**src/rtl/simple_spi_master.sv**
```systemverilog
// rtl/simple_spi_master.sv - mode-0 SPI master, one word per start, MSB first
// Every state except IDLE lasts CLKDIV cycles; all pin outputs are registered.
module simple_spi_master #(
  parameter int WIDTH  = 8,
  parameter int CLKDIV = 4
) (
  input  logic             system_clk,
  input  logic             system_reset_n,
  input  logic             start,
  input  logic [WIDTH-1:0] value_mosi,
  output logic             busy,
  output logic             done,
  output logic [WIDTH-1:0] value_miso,
  output logic             pin_ncs,
  output logic             pin_clk,
  output logic             pin_mosi,
  input  logic             pin_miso
);

  localparam int DW = (CLKDIV > 1) ? $clog2(CLKDIV) : 1;
  localparam int BW = $clog2(WIDTH + 1);
  localparam logic [DW-1:0] DIV_LAST = DW'(CLKDIV - 1);
  localparam logic [BW-1:0] BIT_LAST = BW'(WIDTH - 1);
  localparam logic [BW-1:0] BIT_ALL  = BW'(WIDTH);

  typedef enum logic [2:0] {IDLE, SETUP, HIGH, LOW, HOLD, GAP} state_t;

  state_t           state;
  logic [DW-1:0]    div_cnt;
  logic [BW-1:0]    bit_cnt;
  logic [WIDTH-1:0] tx_sr;
  logic [WIDTH-1:0] rx_sr;
  logic             div_last;

  assign div_last = (div_cnt == DIV_LAST);

  always_ff @(posedge system_clk) begin
    if (!system_reset_n) begin
      state      <= IDLE;
      div_cnt    <= '0;
      bit_cnt    <= '0;
      tx_sr      <= '0;
      rx_sr      <= '0;
      busy       <= 1'b0;
      done       <= 1'b0;
      value_miso <= '0;
      pin_ncs    <= 1'b1;
      pin_clk    <= 1'b0;
      pin_mosi   <= 1'b0;
    end else begin
      done <= 1'b0;
      if (state != IDLE) begin
        div_cnt <= div_last ? '0 : div_cnt + 1'b1;
      end
      case (state)
        IDLE: begin
          if (start) begin
            // tx_sr holds the bits still to send, already aligned to its MSB
            state    <= SETUP;
            tx_sr    <= {value_mosi[WIDTH-2:0], 1'b0};
            rx_sr    <= '0;
            bit_cnt  <= '0;
            div_cnt  <= '0;
            pin_ncs  <= 1'b0;
            pin_mosi <= value_mosi[WIDTH-1];
            busy     <= 1'b1;
          end
        end
        SETUP: begin
          if (div_last) begin
            state   <= HIGH;
            pin_clk <= 1'b1;
          end
        end
        HIGH: begin
          if (div_last) begin
            rx_sr   <= {rx_sr[WIDTH-2:0], pin_miso};
            bit_cnt <= bit_cnt + 1'b1;
            state   <= LOW;
            pin_clk <= 1'b0;
            if (bit_cnt != BIT_LAST) begin
              pin_mosi <= tx_sr[WIDTH-1];
              tx_sr    <= {tx_sr[WIDTH-2:0], 1'b0};
            end
          end
        end
        LOW: begin
          if (div_last) begin
            if (bit_cnt == BIT_ALL) begin
              state <= HOLD;
            end else begin
              state   <= HIGH;
              pin_clk <= 1'b1;
            end
          end
        end
        HOLD: begin
          if (div_last) begin
            state      <= GAP;
            pin_ncs    <= 1'b1;
            pin_mosi   <= 1'b0;
            done       <= 1'b1;
            value_miso <= rx_sr;
          end
        end
        GAP: begin
          if (div_last) begin
            state <= IDLE;
            busy  <= 1'b0;
          end
        end
        default: state <= IDLE;
      endcase
    end
  end

endmodule

```
**config.mk**
```make
export PLATFORM = asap7
export DESIGN_NAME = simple_spi_master
export DESIGN_NICKNAME = d
export VERILOG_FILES = /design/src/rtl/simple_spi_master.sv
export SDC_FILE = /design/constraint.sdc
export NUM_CORES = 1
export LEC_CHECK = 0
export BUFFER_PORTS_ARGS = -buffer_cell BUFx2_ASAP7_75t_R
export CORE_ASPECT_RATIO = 0.5
export CORE_MARGIN = 1
export CORE_UTILIZATION = 35
export CORNER = BC
export CTS_CLUSTER_SIZE = 14
export DETAILED_ROUTE_END_ITERATION = 12
export GPL_TIMING_DRIVEN = 0
export SYNTH_ARGS = -nofsm -noshare
export SYNTH_HDL_FRONTEND = slang
export SYNTH_SLANG_ARGS = --single-unit
```
**constraint.sdc**
```tcl
# times in ps, capacitances in fF
create_clock -name system_clk -period 300 [get_ports system_clk]
set_clock_uncertainty 20 [all_clocks]
set_input_delay 30 -clock system_clk [delete_from_list [all_inputs] [get_ports system_clk]]
set_output_delay 30 -clock system_clk [all_outputs]
set_load 3 [all_outputs]
```
**asap7_excerpts/config.mk**
```make
# Some lines of asap7/config.mk
# A value set with ?= is a default, which the design's own settings replace.
export DONT_USE_CELLS          = *x1p*_ASAP7* *xp*_ASAP7*
export DONT_USE_CELLS          += SDF* ICG*
export PLACE_DENSITY ?= 0.60
export MIN_ROUTING_LAYER       ?= M2
export MIN_CLK_ROUTING_LAYER   ?= M4
export MAX_ROUTING_LAYER       ?= M7
```
**asap7_excerpts/tech.lef**
```lef
# Some lines of asap7/lef/asap7_tech_1x_201209.lef
LAYER M2
  TYPE ROUTING ;
  DIRECTION HORIZONTAL ;
  WIDTH 0.018 ;
  PITCH 0.045 0.036 ;
END M2
LAYER M3
  TYPE ROUTING ;
  DIRECTION VERTICAL ;
  PITCH 0.036 ;
  WIDTH 0.018 ;
END M3
LAYER M4
  TYPE ROUTING ;
  DIRECTION HORIZONTAL ;
  PITCH 0.048 ;
  WIDTH 0.024 ;
END M4
LAYER M5
  TYPE ROUTING ;
  DIRECTION VERTICAL ;
  PITCH 0.048 ;
  WIDTH 0.024 ;
END M5
LAYER M6
  TYPE ROUTING ;
  DIRECTION HORIZONTAL ;
  PITCH 0.064 ;
  WIDTH 0.032 ;
END M6
LAYER M7
  TYPE ROUTING ;
  DIRECTION VERTICAL ;
  PITCH 0.064 ;
  WIDTH 0.032 ;
  TYPE ROUTING ;
  DIRECTION VERTICAL ;
END M7
# Some lines of asap7/lef/asap7sc7p5t_28_R_1x_220121a.lef
SITE asap7sc7p5t
  CLASS CORE ;
  SIZE 0.054 BY 0.270 ;
END asap7sc7p5t
```
**asap7_excerpts/setRC.tcl**
```tcl
# Some lines of asap7/setRC.tcl
# kohm/um and fF/um, for estimates until the routed wires are extracted.
set_layer_rc -layer M2 -resistance 4.62311E-02 -capacitance 1.84542E-01
set_layer_rc -layer M3 -resistance 3.63251E-02 -capacitance 1.53955E-01
set_layer_rc -layer M4 -resistance 2.03083E-02 -capacitance 1.89434E-01
set_layer_rc -layer M5 -resistance 1.93005E-02 -capacitance 1.71593E-01
set_layer_rc -layer M6 -resistance 1.18619E-02 -capacitance 1.76146E-01
set_layer_rc -layer M7 -resistance 1.25311E-02 -capacitance 1.47030E-01
set_wire_rc -signal -resistance 3.23151E-02 -capacitance 1.73323E-01
set_wire_rc -clock -resistance 5.13971E-02 -capacitance 1.44549E-01
```
**asap7_excerpts/cells.lib**
```liberty
/* An excerpt, not the whole library; the values are those that the flow read. Cells: for some kinds
   of gate, the type with the most total area after synthesis of run 1. Some cells of the worst
   setup path after layout of run 1 are included. Some of that path's arcs have their delay table,
   with only the index points near the path's slews and loads. The other tables are samples, cut to
   their first index points. Units and nominal conditions, the same in each file, are given once.
   Everything else is left out. */
/* asap7/lib/NLDM/asap7sc7p5t_AO_RVT_FF_nldm_211120.lib.gz */
library (asap7sc7p5t_AO_RVT_FF_nldm_211120) {
  delay_model : table_lookup;
  capacitive_load_unit (1,ff);
  leakage_power_unit : "1pW";
  time_unit : "1ps";
  voltage_unit : "1V";
  input_threshold_pct_fall : 50;
  input_threshold_pct_rise : 50;
  nom_temperature : 0;
  nom_voltage : 0.77;
  output_threshold_pct_fall : 50;
  output_threshold_pct_rise : 50;
  slew_lower_threshold_pct_fall : 10;
  slew_lower_threshold_pct_rise : 10;
  slew_upper_threshold_pct_fall : 90;
  slew_upper_threshold_pct_rise : 90;
  operating_conditions (PVT_0P77V_0C) {
    process : 1;
    temperature : 0;
    voltage : 0.77;
  }
  cell (AO21x1_ASAP7_75t_R) {
    area : 0.08748;
    leakage_power () {
      value : 82.0151;
    }
    pin (Y) {
      direction : output;
      function : "(A1 * A2) + (B)";
    }
    pin (A1) {
      direction : input;
      capacitance : 0.620008;
      rise_capacitance : 0.620008;
      fall_capacitance : 0.611597;
    }
    pin (A2) {
      direction : input;
      capacitance : 0.634173;
      rise_capacitance : 0.634173;
      fall_capacitance : 0.634001;
    }
    pin (B) {
      direction : input;
      capacitance : 0.634463;
      rise_capacitance : 0.626818;
      fall_capacitance : 0.634463;
    }
  }
}
/* asap7/lib/NLDM/asap7sc7p5t_INVBUF_RVT_FF_nldm_220122.lib.gz */
library (asap7sc7p5t_INVBUF_RVT_FF_nldm_211120) {
  lu_table_template (delay_template_7x7_x1) {
    variable_1 : input_net_transition;
    variable_2 : total_output_net_capacitance;
  }
  cell (BUFx2_ASAP7_75t_R) {
    area : 0.0729;
    pin (Y) {
      direction : output;
      function : "A";
      timing () {
        related_pin : "A";
        timing_sense : positive_unate;
        timing_type : combinational;
        cell_rise (delay_template_7x7_x1) {
          index_1 ("5, 10, 20, 40, 80");
          index_2 ("2.88, 5.76, 11.52");
          values ( \
            "15.1458, 19.2469, 27.0069", \
            "16.6819, 20.7855, 28.5441", \
            "19.4002, 23.4934, 31.2509", \
            "23.184, 27.2907, 35.1222", \
            "28.1015, 32.3042, 40.0777" \
          );
        }
      }
    }
    pin (A) {
      direction : input;
      capacitance : 0.577042;
      rise_capacitance : 0.577042;
      fall_capacitance : 0.576706;
    }
  }
  cell (BUFx3_ASAP7_75t_R) {
    area : 0.08748;
    pin (Y) {
      direction : output;
      function : "A";
      timing () {
        related_pin : "A";
        timing_sense : positive_unate;
        timing_type : combinational;
        cell_fall (delay_template_7x7_x1) {
          index_1 ("10, 20, 40");
          index_2 ("2.88, 5.76, 11.52");
          values ( \
            "15.4008, 18.1104, 22.91", \
            "18.4813, 21.196, 26.0084", \
            "23.1935, 26.0286, 30.9357" \
          );
        }
      }
    }
    pin (A) {
      direction : input;
      capacitance : 0.693513;
      rise_capacitance : 0.693366;
      fall_capacitance : 0.693513;
    }
  }
  cell (INVx1_ASAP7_75t_R) {
    area : 0.04374;
    leakage_power () {
      value : 32.6162;
    }
    pin (Y) {
      direction : output;
      function : "!A";
    }
    pin (A) {
      direction : input;
      capacitance : 0.683716;
      rise_capacitance : 0.683678;
      fall_capacitance : 0.683716;
    }
  }
}
/* asap7/lib/NLDM/asap7sc7p5t_OA_RVT_FF_nldm_211120.lib.gz */
library (asap7sc7p5t_OA_RVT_FF_nldm_211120) {
  lu_table_template (delay_template_7x7_x1) {
    variable_1 : input_net_transition;
    variable_2 : total_output_net_capacitance;
  }
  power_lut_template (power_template_7x7_x1) {
    variable_1 : input_transition_time;
    variable_2 : total_output_net_capacitance;
  }
  cell (OA211x2_ASAP7_75t_R) {
    area : 0.11664;
    leakage_power () {
      value : 109.87;
    }
    pin (Y) {
      direction : output;
      function : "(A1 * B * C) + (A2 * B * C)";
      timing () {
        related_pin : "A2";
        timing_sense : positive_unate;
        timing_type : combinational;
        cell_rise (delay_template_7x7_x1) {
          index_1 ("20, 40, 80");
          index_2 ("1.44, 2.88");
          values ( \
            "22.9453, 25.7867", \
            "27.1119, 30.025", \
            "32.6219, 35.5712" \
          );
        }
      }
      internal_power () {
        related_pin : "C";
        when : "(!A1 * A2 * B)";
        rise_power (power_template_7x7_x1) {
          index_1 ("5, 10, 20");
          index_2 ("1.44, 2.88");
          values ( \
            "0.241871, 0.248194", \
            "0.239628, 0.245737", \
            "0.236844, 0.242005" \
          );
        }
      }
    }
    pin (A1) {
      direction : input;
      capacitance : 0.541166;
      rise_capacitance : 0.536639;
      fall_capacitance : 0.541166;
    }
    pin (A2) {
      direction : input;
      capacitance : 0.570419;
      rise_capacitance : 0.570067;
      fall_capacitance : 0.570419;
    }
    pin (B) {
      direction : input;
      capacitance : 0.437017;
      rise_capacitance : 0.437017;
      fall_capacitance : 0.430291;
    }
    pin (C) {
      direction : input;
      capacitance : 0.447261;
      rise_capacitance : 0.447261;
      fall_capacitance : 0.439142;
    }
  }
}
/* asap7/lib/NLDM/asap7sc7p5t_SIMPLE_RVT_FF_nldm_211120.lib.gz */
library (asap7sc7p5t_SIMPLE_RVT_FF_nldm_250407) {
  lu_table_template (delay_template_7x7) {
    variable_1 : input_net_transition;
    variable_2 : total_output_net_capacitance;
  }
  cell (AND3x1_ASAP7_75t_R) {
    area : 0.08748;
    pin (Y) {
      direction : output;
      function : "(A * B * C)";
      timing () {
        related_pin : "C";
        timing_sense : positive_unate;
        timing_type : combinational;
        cell_rise (delay_template_7x7) {
          index_1 ("20, 40");
          index_2 ("0.72, 1.44, 2.88");
          values ( \
            "19.0026, 21.6116, 26.0782", \
            "20.7297, 23.4116, 27.9541" \
          );
        }
      }
    }
    pin (A) {
      direction : input;
      capacitance : 0.653322;
      rise_capacitance : 0.652422;
      fall_capacitance : 0.653322;
    }
    pin (B) {
      direction : input;
      capacitance : 0.612447;
      rise_capacitance : 0.612447;
      fall_capacitance : 0.601276;
    }
    pin (C) {
      direction : input;
      capacitance : 0.645417;
      rise_capacitance : 0.645417;
      fall_capacitance : 0.633478;
    }
  }
  cell (NAND2x1_ASAP7_75t_R) {
    area : 0.08748;
    cell_leakage_power : 73.0228;
    leakage_power () {
      value : 73.0228;
    }
    pin (Y) {
      direction : output;
      function : "(!A) + (!B)";
    }
    pin (A) {
      direction : input;
      capacitance : 1.07898;
      rise_capacitance : 1.07898;
      fall_capacitance : 1.04531;
    }
    pin (B) {
      direction : input;
      capacitance : 1.08055;
      rise_capacitance : 1.07894;
      fall_capacitance : 1.08055;
    }
  }
  cell (NOR3x1_ASAP7_75t_R) {
    area : 0.16038;
    pin (Y) {
      direction : output;
      function : "(!A * !B * !C)";
      timing () {
        related_pin : "C";
        timing_sense : negative_unate;
        timing_type : combinational;
        cell_rise (delay_template_7x7) {
          index_1 ("10, 20, 40");
          index_2 ("0.72, 1.44, 2.88");
          values ( \
            "9.84911, 11.7959, 15.6002", \
            "11.361, 13.5106, 17.5203", \
            "13.2772, 15.7221, 20.1755" \
          );
        }
      }
    }
    pin (A) {
      direction : input;
      capacitance : 1.43523;
      rise_capacitance : 1.43523;
      fall_capacitance : 1.43052;
    }
    pin (B) {
      direction : input;
      capacitance : 1.39649;
      rise_capacitance : 1.34722;
      fall_capacitance : 1.39649;
    }
    pin (C) {
      direction : input;
      capacitance : 1.3572;
      rise_capacitance : 1.30257;
      fall_capacitance : 1.3572;
    }
  }
}
/* asap7/lib/NLDM/asap7sc7p5t_SEQ_RVT_FF_nldm_220123.lib */
library (asap7sc7p5t_SEQ_RVT_FF_nldm_220123) {
  lu_table_template (delay_template_7x7) {
    variable_1 : input_net_transition;
    variable_2 : total_output_net_capacitance;
  }
  power_lut_template (passive_power_template_7x1) {
    variable_1 : input_transition_time;
  }
  cell (DFFHQNx1_ASAP7_75t_R) {
    area : 0.2916;
    leakage_power () {
      value : 150.698;
    }
    pin (QN) {
      direction : output;
      function : "IQN";
      timing () {
        related_pin : "CLK";
        timing_sense : non_unate;
        timing_type : rising_edge;
        cell_fall (delay_template_7x7) {
          index_1 ("10, 20");
          index_2 ("0.72, 1.44, 2.88, 5.76");
          values ( \
            "33.746, 37.3171, 43.095, 51.954", \
            "36.461, 40.0331, 45.8049, 54.6668" \
          );
        }
      }
    }
    pin (CLK) {
      direction : input;
      capacitance : 0.52201;
      rise_capacitance : 0.517449;
      fall_capacitance : 0.52201;
      internal_power () {
        when : "(!D * !QN)";
        fall_power (passive_power_template_7x1) {
          index_1 ("5, 10, 20");
          values ( \
            "0.729938, 0.724046, 0.718802" \
          );
        }
      }
    }
    pin (D) {
      direction : input;
      capacitance : 0.62135;
      rise_capacitance : 0.62135;
      fall_capacitance : 0.619256;
    }
    ff (IQN,IQNN) {
      clocked_on : "CLK";
      next_state : "!D";
    }
  }
}
```
# The excerpt's cells in the synthesized netlist of run 1
# synth_cell_usage
cell,count,total_area_um2
DFFHQNx1,37,10.789
OA211x2,18,2.100
NAND2x1,23,2.012
AO21x1,15,1.312
INVx1,27,1.181
BUFx2,12,0.875
AND3x1,5,0.437
BUFx3,2,0.175
NOR3x1,1,0.160
other types (16),70,7.407
all cells,210,26.448

# Slew, load and delay along the final worst setup path of run 1
# Extracted parasitics: loads include the wires, and delays are computed at the effective capacitance, not at the whole load.
# layout_path_start
path_kind,reg-to-reg
launch_clk_at_ps,41.0
# layout_arcs
cell,arc,edge_in_out,input_wire_delay_ps,input_transition_ps,fanout,load_cap_fF,cell_delay_ps
DFFHQNx1,CLK -> QN,rise -> fall,0.0,17.6,3,2.49,43.5
BUFx3,A -> Y,fall -> fall,0.1,23.2,10,9.25,24.3
NOR3x1,C -> Y,fall -> rise,0.4,20.2,3,2.82,17.3
AND3x1,C -> Y,rise -> rise,0.1,25.2,1,0.77,19.6
BUFx2,A -> Y,rise -> rise,0.1,9.7,9,10.58,26.1
BUFx2,A -> Y,rise -> rise,1.2,36.8,10,7.84,29.1
OA211x2,A2 -> Y,rise -> rise,0.8,27.9,1,0.71,23.1
# layout_path_end
t_arrival_ps,226.8
required_ps,314.5
path_slack_ps,87.7

==> results of run 1 <==
## power by group
part           switching (mW)  total, mW  internal [mW]
clock                  0.0665      0.132         0.0659
combinational          0.0215     0.0425         0.0209
sequential            0.00313      0.194          0.191
total                  0.0911      0.369          0.278
## critical path: stages, from the launching register on
cell      delay (ps)
DFFHQNx1          44
BUFx3             24
NOR3x1            17
AND3x1            20
BUFx2             26
BUFx2             29
OA211x2           23
## metal layers
metal / vias to the layer above / wire, um / GRT usage (%)
M6: 0 / 0 / 0
M3: 64 / 218 / 9.783
M2: 994 / 209 / 11.55
M4: 19 / 24 / 1.634
M7: - / 0 / 0
M1: 783 / - / -
M5: 0 / 17 / 2.161
## repair_timing
item / CTS / global route
endpoints found under the hold margin: 3 / 5
hold buffers: 2 / 5
endpoints found under the setup margin: 0 / 0
## metrics by stage
stage	hold slack, ps	cells	setup WS, ps
floorplan	19.63	210	95.51
global placement	28.88	278	83.16
detailed placement	28.75	278	82.25
CTS	0.1960	288	86.00
global route	0.1312	293	79.05
finish	1.283	293	87.75
## cell usage after synthesis, types with 2 or more instances
cell | number | area share (%)
OR2x2 | 3 | 0.99
OA21x2 | 9 | 3.5
NOR2x1 | 10 | 3.3
OA22x2 | 2 | 1.1
NAND2x1 | 23 | 7.6
OA211x2 | 18 | 7.9
INVx1 | 27 | 4.5
AND4x1 | 2 | 0.77
AO32x1 | 2 | 0.88
OAI22x1 | 8 | 4.4
BUFx3 | 2 | 0.66
BUFx2 | 12 | 3.3
DFFHQNx1 | 37 | 41
OR4x1 | 2 | 0.77
BUFx6f | 2 | 1.1
AOI21x1 | 5 | 2.2
AO21x1 | 15 | 5.0
OR3x1 | 10 | 3.3
AND2x2 | 11 | 3.6
AND3x1 | 5 | 1.7
## cell families (layout without fill, tap and decap cells)
kind of cell / Yosys count / count (layout)
AO/OA/AOI/OAI: 59 / 59
buffers and inverters: 43 / 82
flip-flops: 37 / 37
AND/OR/NAND/NOR: 71 / 71
## flip-flops by register name (all words and copies together) (netlist names)
name	flops
done	1
pin_mosi	1
div_cnt	2
state	3
value_miso	8
rx_sr	8
pin_ncs	1
tx_sr	7
pin_clk	1
busy	1
bit_cnt	4
## layout make-up
class | count | area share, %
multi-input combinational | 130 | 42.54
sequential | 37 | 34.94
timing repair buffer | 31 | 7.318
buffer | 16 | 4.344
tap | 44 | 4.155
inverter | 27 | 3.824
clock buffer | 6 | 2.408
clock inverter | 2 | 0.4721
## worst max-delay path by stage
stage | to | slack (ps) | from
3_3_place_gp | value_miso[2] | 83 | state[2]
4_1_cts | value_miso[6] | 86 | state[2]
3_5_place_dp | value_miso[3] | 82 | state[2]
6_report | value_miso[6] | 88 | state[2]
5_1_grt | value_miso[6] | 79 | state[2]
2_1_floorplan | tx_sr[1] | 96 | bit_cnt[0]
==> metrics.md, run 1 <==
| Metric | Value |
|---|---|
| Final Instance Area | `~31 um2` |
| Root Buffer | `BUFx4` |
| Main combinational cell family by area after synthesis | `compound AO/OA/AOI/OAI gates` |
| Reg2Reg Depth | `6` |
| Post-synth top flop | `DFFHQNx1` |
| Final hold vios | `0` |
| Die Wd | `14.29 um` |
| Hold_sp | `value_mosi[1]` |
| Max Cap Violations | `0` |
| Status | `finished clean` |
| Crit path max fanout | `10` |
| Clk buf depth | `2` |
| Crit path kind | `flip-flop to flip-flop` |
| Fill cells | `378` |
| CTS Buf Count | `5` |
| Post-route ant nets | `0` |
| Leakage | `19.45 nW` |
| Largest net degree at the start of global routing | `13` |
| Hold Path Stages | `3` |
| R2R Path End | `value_miso[6]` |
| Setup TNS Final | `0 ps` |
| Slew at the pin closest to its max-slew limit | `47.95 ps` |
| Area occupied by multi-input gates | `roughly 13 um2` |
| Row count | `22` |
| WP data arrival | `roughly 230 ps` |
| Final Critical Period | `212.3 ps` |
| GRT Util Overall | `5.141%` |
| Initial cell density of the core | `36.32%` |
| First-pass GRT wire length | `775 um` |
| Ys async rst share | `0%` |
| H-tree levels | `2` |
| Total power per unit cell area | `approximately 12000 mW/mm2` |
| Design Power | `between 0.3 and 0.4 mW` |
| Worst Setup End Kind | `flip-flop` |
| Area Growth Syn to Fin | `16.76%` |
| CTS tree | `done` |
| DIE AREA | `116.4 um2` |
| Adder-Cell Fraction of Synth Area | `0%` |
| F_max | `4711 MHz` |
| Nets | `260` |
| Number of gates resized after CTS | `0` |
| CTS clk-pin slew, worst paths | `18 ps` |
| Commonest non-fill, non-tap cell in the layout | `BUFx2` |
| WL final | `469 um` |
| Util after Layout | `42.41%` |
| Vias | `1860` |
| Worst slew margin | `85.02%` |
| Reg2reg start | `state[2]` |
| Average size of a mapped cell | `about 0.13 um2` |
| Register Area | `approximately 11 um2` |
| HPWL Detailed | `345.9 um` |
| Core Box Area | `72.81 um2` |
| Post-synthesis xor/xnor area fraction | `0%` |
| Die height | `between 8 and 9 um` |
| Yosys Warn Count | `1` |
| Post-synthesis cell area | `26.45 um2` |
| Max rail drop VDD | `between 3000 and 4000 uV` |
| Type of origin of the critical path | `flip-flop` |
| # IOs | `25` |
| WL/cell | `1.601 um` |
| Pins Over Slew Limit | `0` |
| Syn Inst Count | `210` |
| Compound-Gate Fraction of Synth Area | `24.97%` |
| DR vias/cell | `6.348` |
| Most frequent cells in the layout | `BUFx2, DFFHQNx1, INVx1, NAND2x1, OA211x2` |
| Class of the worst hold path | `input pin to flip-flop` |
| Initial drt markers | `39` |
| Sink Count | `37` |
| Seq cells post-synth | `37` |
| Min-Delay Endpoint | `tx_sr[2]` |
| RSZ-0062 raised after global routing | `no` |
| Placed cell area | `29.48 um2` |
| Fin crit share | `a little over two thirds` |
| Inserted Diodes | `0` |
| Vias in the first global route | `1785` |
| Worst Path Required | `315 ps` |
| Total congestion overflow | `0` |
| Port Buf Inserts | `24` |
| Layout cell share with drive strength beyond 1 | `40.16%` |
| Syn Nets | `222` |
| GPL Wtd Cong | `0.5164` |
| Simple-gate portion of the synthesized area | `24.70%` |
| Post-CTS Setup Inserts | `0` |
| Post-synth cell types | `25` |
| TritonRoute pass-1 iters | `3` |
| Setup violators final | `0` |
| Seq/Total Area, Yosys | `40.79%` |
| Skew-Pair Late Insertion Delay | `42 ps` |
| Drt drc | `0` |
| Reg-to-reg setup timing slack | `88 ps` |
(Power assumes the default switching activity.)
==> inputs of run 2 (changes only) <==
--- a/config.mk
+++ b/config.mk
@@ -5,6 +5,7 @@
 export SDC_FILE = /design/constraint.sdc
 export NUM_CORES = 1
 export LEC_CHECK = 0
+export ABC_AREA = 1
 export BUFFER_PORTS_ARGS = -buffer_cell BUFx2_ASAP7_75t_R
 export CORE_ASPECT_RATIO = 0.5
 export CORE_MARGIN = 1
==> constraint.sdc (replaced) <==
# times in ps, capacitances in fF
create_clock -name system_clk -period 200 [get_ports system_clk]
set_clock_uncertainty 20 [all_clocks]
set_input_delay 20 -clock system_clk [delete_from_list [all_inputs] [get_ports system_clk]]
set_output_delay 20 -clock system_clk [all_outputs]
set_load 3 [all_outputs]
==> run 2 against run 1 <==
Total power rose by 95%; via count rose by 18%; wire length rose by 24%; first-iteration DRC count rose by 13%; sequential power rose by 55%; fmax rose by 7.6%; highest routed layer unchanged; count of clock-buffer cells in the layout did not move; synthesized cell count rose by 12%; worst hold slack improved by 1.3 ps; non-clock buffer count rose by 39.
==> metrics.md, run 2 <==
| Metric | Value |
|---|---|
| Status | `finished clean` |
| Reg2reg start | `state[1]` |
| TritonRoute pass-1 iters | `3 (unchanged)` |
| Largest net degree at the start of global routing | `14 (+1)` |
| Crit path max fanout | `5 (-5)` |
| Hold Slack | `2.548 ps (+1.265 ps)` |
| HPWL Detailed | `400.4 um (+16%)` |
| Crit path kind | `flip-flop to flip-flop` |
| Sw Ratio | `30.61% (+5.9 points)` |
| Worst slew margin | `81.77% (-3.2 points)` |
| Pins Over Slew Limit | `0 (unchanged)` |
| Worst Slack Setup Final | `2.660 ps (-85.09 ps)` |
| Top cells by count, synth | `NAND2x1, DFFHQNx1, INVx1` |
| # IOs | `25 (unchanged)` |
| Cell-by-cell trace of the critical path | `NAND2x2 -> NOR2x2 -> AOI22x1 -> BUFx3 -> NAND3x1 -> AOI21x1` |
| WL final | `581 um (+24%)` |
| Reg2Reg Depth | `6 (unchanged)` |
| First-pass GRT wire length | `978 um (+26%)` |
| GPL Wtd Cong | `0.5201 (+0.72%)` |
| Simple-gate portion of the synthesized area | `26.02% (+1.3 points)` |
| Most frequent cells in the layout | `BUFx2, NAND2x1, DFFHQNx1, INVx1, AOI21x1` |
| Comb power frac | `24.1% (+13 points)` |
| Top Registers | `rx_sr x8, value_miso x8, tx_sr x7` |
| Setup violators final | `0 (unchanged)` |
| Post-route ant nets | `0 (unchanged)` |
| Final Critical Period | `197.3 ps (-14.91 ps)` |
| Yosys Warn Count | `1 (unchanged)` |
| CTS tree | `done` |
| RSZ-0062 raised after global routing | `yes` |
| Post-synthesis cell area | `30.25 um2 (+14%)` |
| Flop pwr share | `41.8% (-11 points)` |
| Total power per unit cell area | `18160 mW/mm2 (+52%)` |
| Leakage | `25.39 nW (+31%)` |
| Port Buf Inserts | `24 (unchanged)` |
| R2R Path End | `tx_sr[6]` |
| Drt drc | `0 (unchanged)` |
| Final hold vios | `0 (unchanged)` |
| WL/cell | `1.587 um (-0.83%)` |
| Area Growth Syn to Fin | `30.89%` |
| Worst Setup End Kind | `flip-flop` |
| Hold Path Stages | `5 (+2)` |
| Skew-Pair Late Insertion Delay | `43 ps (about the same)` |
| Core Box Area | `85.03 um2 (+17%)` |
| CP max stage delay | `52 ps (+9 ps)` |
| Post-synth top flop | `DFFHQNx1` |
| Ys async rst share | `0% (unchanged)` |
| Pre-CTS setup slack | `-16.36 ps (-98.61 ps)` |
| Fill cells | `436 (+15%)` |
| Design Power | `0.7192 mW (+95%)` |
| Internal | `0.4990 mW (+80%)` |
| Vias in the first global route | `2155 (+21%)` |
| Seq/Total Area, Yosys | `35.66% (-5.1 points)` |
| Seq cells post-synth | `37 (unchanged)` |
| Class of the worst hold path | `input pin to flip-flop` |
| Placed cell area | `33.55 um2 (+14%)` |
| Type of origin of the critical path | `flip-flop` |
| Die Wd | `15.15 um (+6.0%)` |
| Fin cells | `366 (+25%)` |
| Final Instance Area | `39.60 um2 (+28%)` |
| Min-Delay Endpoint | `busy` |
| Max Cap Violations | `0 (unchanged)` |
| Reg-to-reg setup timing slack | `3 ps (-85 ps)` |
| Average size of a mapped cell | `0.1287 um2 (+2.2%)` |
| GRT Util Overall | `5.771% (+0.63 points)` |
| Fin crit share | `98.67% (+28 points)` |
| Slowest cell on crit path | `DFFHQNx2` |
| Hold_sp | `start` |
| F_max | `5067 MHz (+7.6%)` |
| P_sw | `0.2201 mW (+140%)` |
| Compound-Gate Fraction of Synth Area | `30.22% (+5.2 points)` |
| Count leader, synth | `NAND2x1` |
| CTS Buf Count | `5 (unchanged)` |
| Initial cell density of the core | `35.58% (-0.74 points)` |
| Main combinational cell family by area after synthesis | `compound AO/OA/AOI/OAI gates` |
| DR vias/cell | `5.975 (-5.9%)` |
| Layout cell share with drive strength beyond 1 | `38.36% (-1.8 points)` |
| Area contributors post-synth | `DFFHQNx1, AOI21x1, NAND2x1, OAI21x1, NAND3x1` |
| CTS clk-pin slew, worst paths | `20 ps (+2 ps)` |
| H-tree levels | `2 (unchanged)` |
| Max rail drop VDD | `4749 uV (+39%)` |
| Row count | `24 (+9.1%)` |
| Sink Count | `37 (unchanged)` |
| Slew at the pin closest to its max-slew limit | `58.34 ps (+10.39 ps)` |
| Clock network power share | `34.0% (-1.9 points)` |
| Inserted Diodes | `0 (unchanged)` |
| Syn Nets | `247 (+11%)` |
| Adder-Cell Fraction of Synth Area | `0% (unchanged)` |
| Initial drt markers | `44 (+13%)` |
| Cell taking the most area after synthesis | `DFFHQNx1` |
| Syn Inst Count | `235 (+12%)` |
| Inst Count DP | `307 (+10%)` |
| Root Buffer | `BUFx4` |
| Worst Path Required | `213 ps (-101 ps)` |
| Commonest non-fill, non-tap cell in the layout | `BUFx2` |
| Clk buf depth | `2 (unchanged)` |
| Synth top area share | `35.66% (-5.1 points)` |
| WP data arrival | `210 ps (-16 ps)` |
| Vias | `2187 (+18%)` |
| DIE AREA | `129.9 um2 (+12%)` |
| Nets | `329 (+27%)` |
| Total congestion overflow | `0 (unchanged)` |
| Die height | `8.574 um (+5.2%)` |
| Post-synth cell types | `24 (-4.0%)` |
| Post-synthesis xor/xnor area fraction | `0% (unchanged)` |
run 2: cell types whose count changed after synthesis, sizes merged, moves of 5 or more:
cell | before | now
AND3 | 5 | 0
AOI21 | 5 | 29
OA211 | 18 | 2
AND2 | 11 | 4
NAND2 | 24 | 41
OA21 | 9 | 3
INV | 27 | 33
NOR2 | 10 | 15
OAI21 | 0 | 23
BUF | 16 | 11
NAND3 | 1 | 11
OR3 | 10 | 1
run 2: how the worst max path moves through the flow:
stage | start | to | slack, ps | cells past startpoint
finish | state[1] | tx_sr[6] | 3 | 6
global route | state[0] | bit_cnt[2] | -4 | 8
CTS | state[1] | tx_sr[2] | 0.4 | 6
detailed placement | div_cnt[1] | bit_cnt[0] | -16 | 5
global placement | div_cnt[1] | bit_cnt[0] | -16 | 5
floorplan | div_cnt[1] | bit_cnt[0] | 0.2 | 5
run 2: through the flow:
stage	TNS, ps	utilization (%)
global placement	-266.2	39.45
detailed placement	-268.4	39.45
finish	0	46.57
floorplan	0	-
global route	-48.20	46.57
CTS	0	44.56
run 2: final cells by class:
class / instances / area, um2 / area share [%]
Inverter: 33 / 1.545 / 3.903
Buffer: 11 / 1.239 / 3.130
Timing Repair Buffer: 75 / 6.022 / 15.21
Multi-Input combinational cell: 154 / 17.44 / 44.04
Clock buffer: 6 / 0.9477 / 2.393
Clock inverter: 2 / 0.1750 / 0.4418
Tap cell: 48 / 1.400 / 3.535
Sequential cell: 37 / 10.83 / 27.36
run 2: cells by family (layout without fill, tap and decap cells):
kind of cell           count (synthesis)  after routing
buffers and inverters                 44            127
and+or+nand+nor                       75             75
DFF                                   37             37
AOI/OAI and AO/OA                     79             79
run 2: critical path, delay by kind of cell (launching register included):
kind | cells | cell delay (ps)
compound gates | 2 | 38
flops | 1 | 52
buf+inv | 1 | 25
simple gates | 3 | 49
run 2: layer usage:
layer	vias up	GRT usage, %	routed length (um)
M6	0	0	0
M5	0	1.946	18
M3	66	11.36	287
M4	20	1.804	27
M1	930	-	-
M7	-	0	0
M2	1171	12.88	247
run 2: power groups by stage:
| stage | combinational [mW] | clock [mW] | sequential (mW) |
|---|---|---|---|
| after floorplan | 0.113 | 0 | 0.311 |
| after global placement | 0.132 | 0 | 0.311 |
| after CTS | 0.158 | 0.249 | 0.301 |
| after global routing | 0.181 | 0.256 | 0.301 |
| final | 0.174 | 0.245 | 0.301 |
| after detailed placement | 0.133 | 0 | 0.312 |
run 2: what timing repair did:
action                                 4_1_cts  5_1_grt
hold buffers                                25        0
gates cloned                                 0        1
endpoints found under the hold margin       17        0
setup buffers                               11       14
setup endpoints to repair                   22       20
pin swaps                                    6        6
resized for setup                           10        7
==> inputs of run 3 (changes only) <==
--- a/config.mk
+++ b/config.mk
@@ -9,11 +9,13 @@
 export BUFFER_PORTS_ARGS = -buffer_cell BUFx2_ASAP7_75t_R
 export CORE_ASPECT_RATIO = 0.5
 export CORE_MARGIN = 1
-export CORE_UTILIZATION = 35
+export CORE_UTILIZATION = 45
 export CORNER = BC
 export CTS_CLUSTER_SIZE = 14
 export DETAILED_ROUTE_END_ITERATION = 12
 export GPL_TIMING_DRIVEN = 0
+export PLACE_DENSITY = 0.66
 export SYNTH_ARGS = -nofsm -noshare
 export SYNTH_HDL_FRONTEND = slang
 export SYNTH_SLANG_ARGS = --single-unit
+export TNS_END_PERCENT = 5
==> run 3 against run 2 <==
Sequential cell count is the same; global-route usage grew 0.77 points; clock power barely moved; non-clock buffer count fell by 15; via count is 1.3% lower; sequential power barely moved; cell area decreased by 4.5%; count of clock-buffer cells in the layout up 1; register-to-register slack about the same.
==> metrics.md, run 3 (synthesis gave the netlist of run 2 again) <==
| Metric | Value |
|---|---|
| Max Cap Violations | `0 (unchanged)` |
| Setup violators final | `0 (unchanged)` |
| Util after Layout | `57.70% (+11 points)` |
| HPWL Detailed | `372.9 um (-6.9%)` |
| CP max stage delay | `38 ps (-14 ps)` |
| P_sw | `0.2054 mW (-6.7%)` |
| Top Registers | `rx_sr x8, value_miso x8, tx_sr x7` |
| GPL Wtd Cong | `0.5131 (-1.3%)` |
| Max rail drop VDD | `7906 uV (+66%)` |
| Crit path kind | `flip-flop to flip-flop` |
| Hold Slack | `0.4459 ps (-2.102 ps)` |
| Hold_sp | `value_mosi[7]` |
| Setup TNS Final | `0 ps (unchanged)` |
| GRT Util Overall | `6.540% (+0.77 points)` |
| Flop pwr share | `42.8% (+1.0 points)` |
| Core Box Area | `65.52 um2 (-23%)` |
| Clk buf depth | `2 (unchanged)` |
| Crit path buffers/inverters | `2 (+1)` |
| Die Wd | `13.60 um (-10%)` |
| Reg2Reg Depth | `7 (+1)` |
| F_max | `5079 MHz (+0.22%)` |
| Status | `finished clean` |
| Root Buffer | `BUFx4` |
| Initial drt markers | `4 (-91%)` |
| Clock network power share | `34.6% (+0.6 points)` |
| RSZ-0062 raised after global routing | `yes` |
| Inserted Diodes | `0 (unchanged)` |
| Commonest non-fill, non-tap cell in the layout | `BUFx2` |
| Reg2reg start | `state[0]` |
| CTS clk-pin slew, worst paths | `18 ps (about the same)` |
| Area Growth Syn to Fin | `24.97%` |
| Class of the worst hold path | `input pin to flip-flop` |
| Crit path max fanout | `6 (+1)` |
| CTS tree | `done` |
| Worst Setup End Kind | `flip-flop` |
| First-pass GRT wire length | `890 um (-9.0%)` |
| Wire length on M2 | `222 um (-10%)` |
| Type of origin of the critical path | `flip-flop` |
| Nets | `314 (-4.6%)` |
| Post-route ant nets | `0 (unchanged)` |
| Internal | `0.4982 mW (-0.16%)` |
| Worst Path Required | `211 ps (-2 ps)` |
| Drt drc | `0 (unchanged)` |
| Skew-Pair Late Insertion Delay | `42 ps (about the same)` |
| M4 wire len | `36 um (+33%)` |
| Cell-by-cell trace of the critical path | `BUFx4f -> NAND2x2 -> NOR2x2 -> AOI22x1 -> BUFx3 -> NAND3x1 -> AOI21x1` |
| Total power per unit cell area | `18610 mW/mm2 (+2.5%)` |
| Slowest cell on crit path | `DFFHQNx1` |
| Reg-to-reg setup timing slack | `3 ps (about the same)` |
| Sink Count | `37 (unchanged)` |
| Hold Path Stages | `6 (+1)` |
| Comb power frac | `22.6% (-1.5 points)` |
| Port Buf Inserts | `24 (unchanged)` |
| DIE AREA | `106.0 um2 (-18%)` |
| Worst slew margin | `82.98% (+1.2 points)` |
| Die height | `7.798 um (-9.1%)` |
| Worst path top cell family by delay | `buffers and inverters` |
| Top Metal Used | `M5` |
| Vias | `2158 (-1.3%)` |
| Final hold vios | `0 (unchanged)` |
| Fin crit share | `98.45% (-0.22 points)` |
| # IOs | `25 (unchanged)` |
| Min-Delay Endpoint | `pin_mosi` |
| Leakage | `23.30 nW (-8.2%)` |
| Pins Over Slew Limit | `0 (unchanged)` |
| Design Power | `0.7037 mW (-2.2%)` |
| CTS Buf Count | `5 (unchanged)` |
| Sw Ratio | `29.19% (-1.4 points)` |
| M3 WL | `249 um (-13%)` |
| Most frequent cells in the layout | `BUFx2, NAND2x1, DFFHQNx1, INVx1, AOI21x1` |
| Layout cell share with drive strength beyond 1 | `34.32% (-4.0 points)` |
| R2R Path End | `tx_sr[7]` |
| WP data arrival | `208 ps (-3 ps)` |
| H-tree levels | `2 (unchanged)` |
| Largest net degree at the start of global routing | `13 (-1)` |
| WL/cell | `1.513 um (-4.7%)` |
| TritonRoute pass-1 iters | `2 (-1)` |
| Initial cell density of the core | `46.17% (+11 points)` |
| Final Critical Period | `196.9 ps (-0.4365 ps)` |
| Vias in the first global route | `2086 (-3.2%)` |
| WL final | `522 um (-10%)` |
| Total congestion overflow | `0 (unchanged)` |
| DR vias/cell | `6.255 (+4.7%)` |
| Slew at the pin closest to its max-slew limit | `54.46 ps (-3.879 ps)` |
| Row count | `21 (-13%)` |
## run 3: cell types whose count changed in the layout (fill, tap and decap cells not counted), moves of 2 or more
cell,delta
NAND2x1,+2
BUFx3,-12
NAND2x2,-2
BUFx6f,-2
BUFx4f,+2
BUFx2,-2
## run 3: worst max path at each step
| stage | depth (start not counted) | endpoint | start |
|---|---|---|---|
| floorplan | 6 | tx_sr[5] | state[1] |
| global placement | 6 | tx_sr[5] | state[1] |
| detailed placement | 6 | tx_sr[5] | state[1] |
| CTS | 7 | pin_mosi | state[0] |
| global route | 7 | tx_sr[7] | state[0] |
| finish | 7 | tx_sr[7] | state[0] |
## run 3: worst register-to-register path, delay by kind of cell, from the launching register on
family / cells / stage delay (ps)
flops: 1 / 38
compound gates: 2 / 38
buf+inv: 2 / 45
simple gates: 3 / 44
## run 3: stage by stage
stage / cells / instance area (um2) / worst slack [ps]
floorplan: 235 / 30.38 / -0.8991
global placement: 301 / 33.36 / -15.67
detailed placement: 301 / 33.36 / -15.49
CTS: 340 / 37.18 / 0.09773
global route: 345 / 37.81 / -1.413
finish: 345 / 37.81 / 3.097
## run 3: metal layers
metal	up-vias	GRT usage (%)
M7	-	0
M6	0	0
M5	0	1.804
M4	17	2.409
M3	63	13.63
M2	1177	13.99
M1	901	-
## run 3: power by group through the flow
stage          logic, mW  clock network (mW)  registers (mW)
3_5_place_dp       0.132                   0           0.312
6_report           0.159               0.244           0.301
2_1_floorplan      0.113                   0           0.311
4_1_cts            0.153               0.246           0.301
3_3_place_gp       0.132                   0           0.312
5_1_grt            0.166               0.253           0.301
## run 3: timing repair
action                                  CTS  global route
endpoints found under the setup margin   22            20
setup buffers                             8             4
hold buffers                             23             0
endpoints found under the hold margin    17             0
gates cloned                              0             1
gates resized for setup                   5             8
pin swaps                                 5             3
## run 3: area by class of cell
class | instances | area (um2)
multi-input cells | 154 | 17.19
repair buffers | 60 | 4.680
inverters | 33 | 1.531
clock inverters | 1 | 0.07290
well taps | 42 | 1.225
flip-flops and latches | 37 | 10.83
clock buffers | 7 | 1.064
plain buffers | 11 | 1.210
fillers | 334 | 27.72
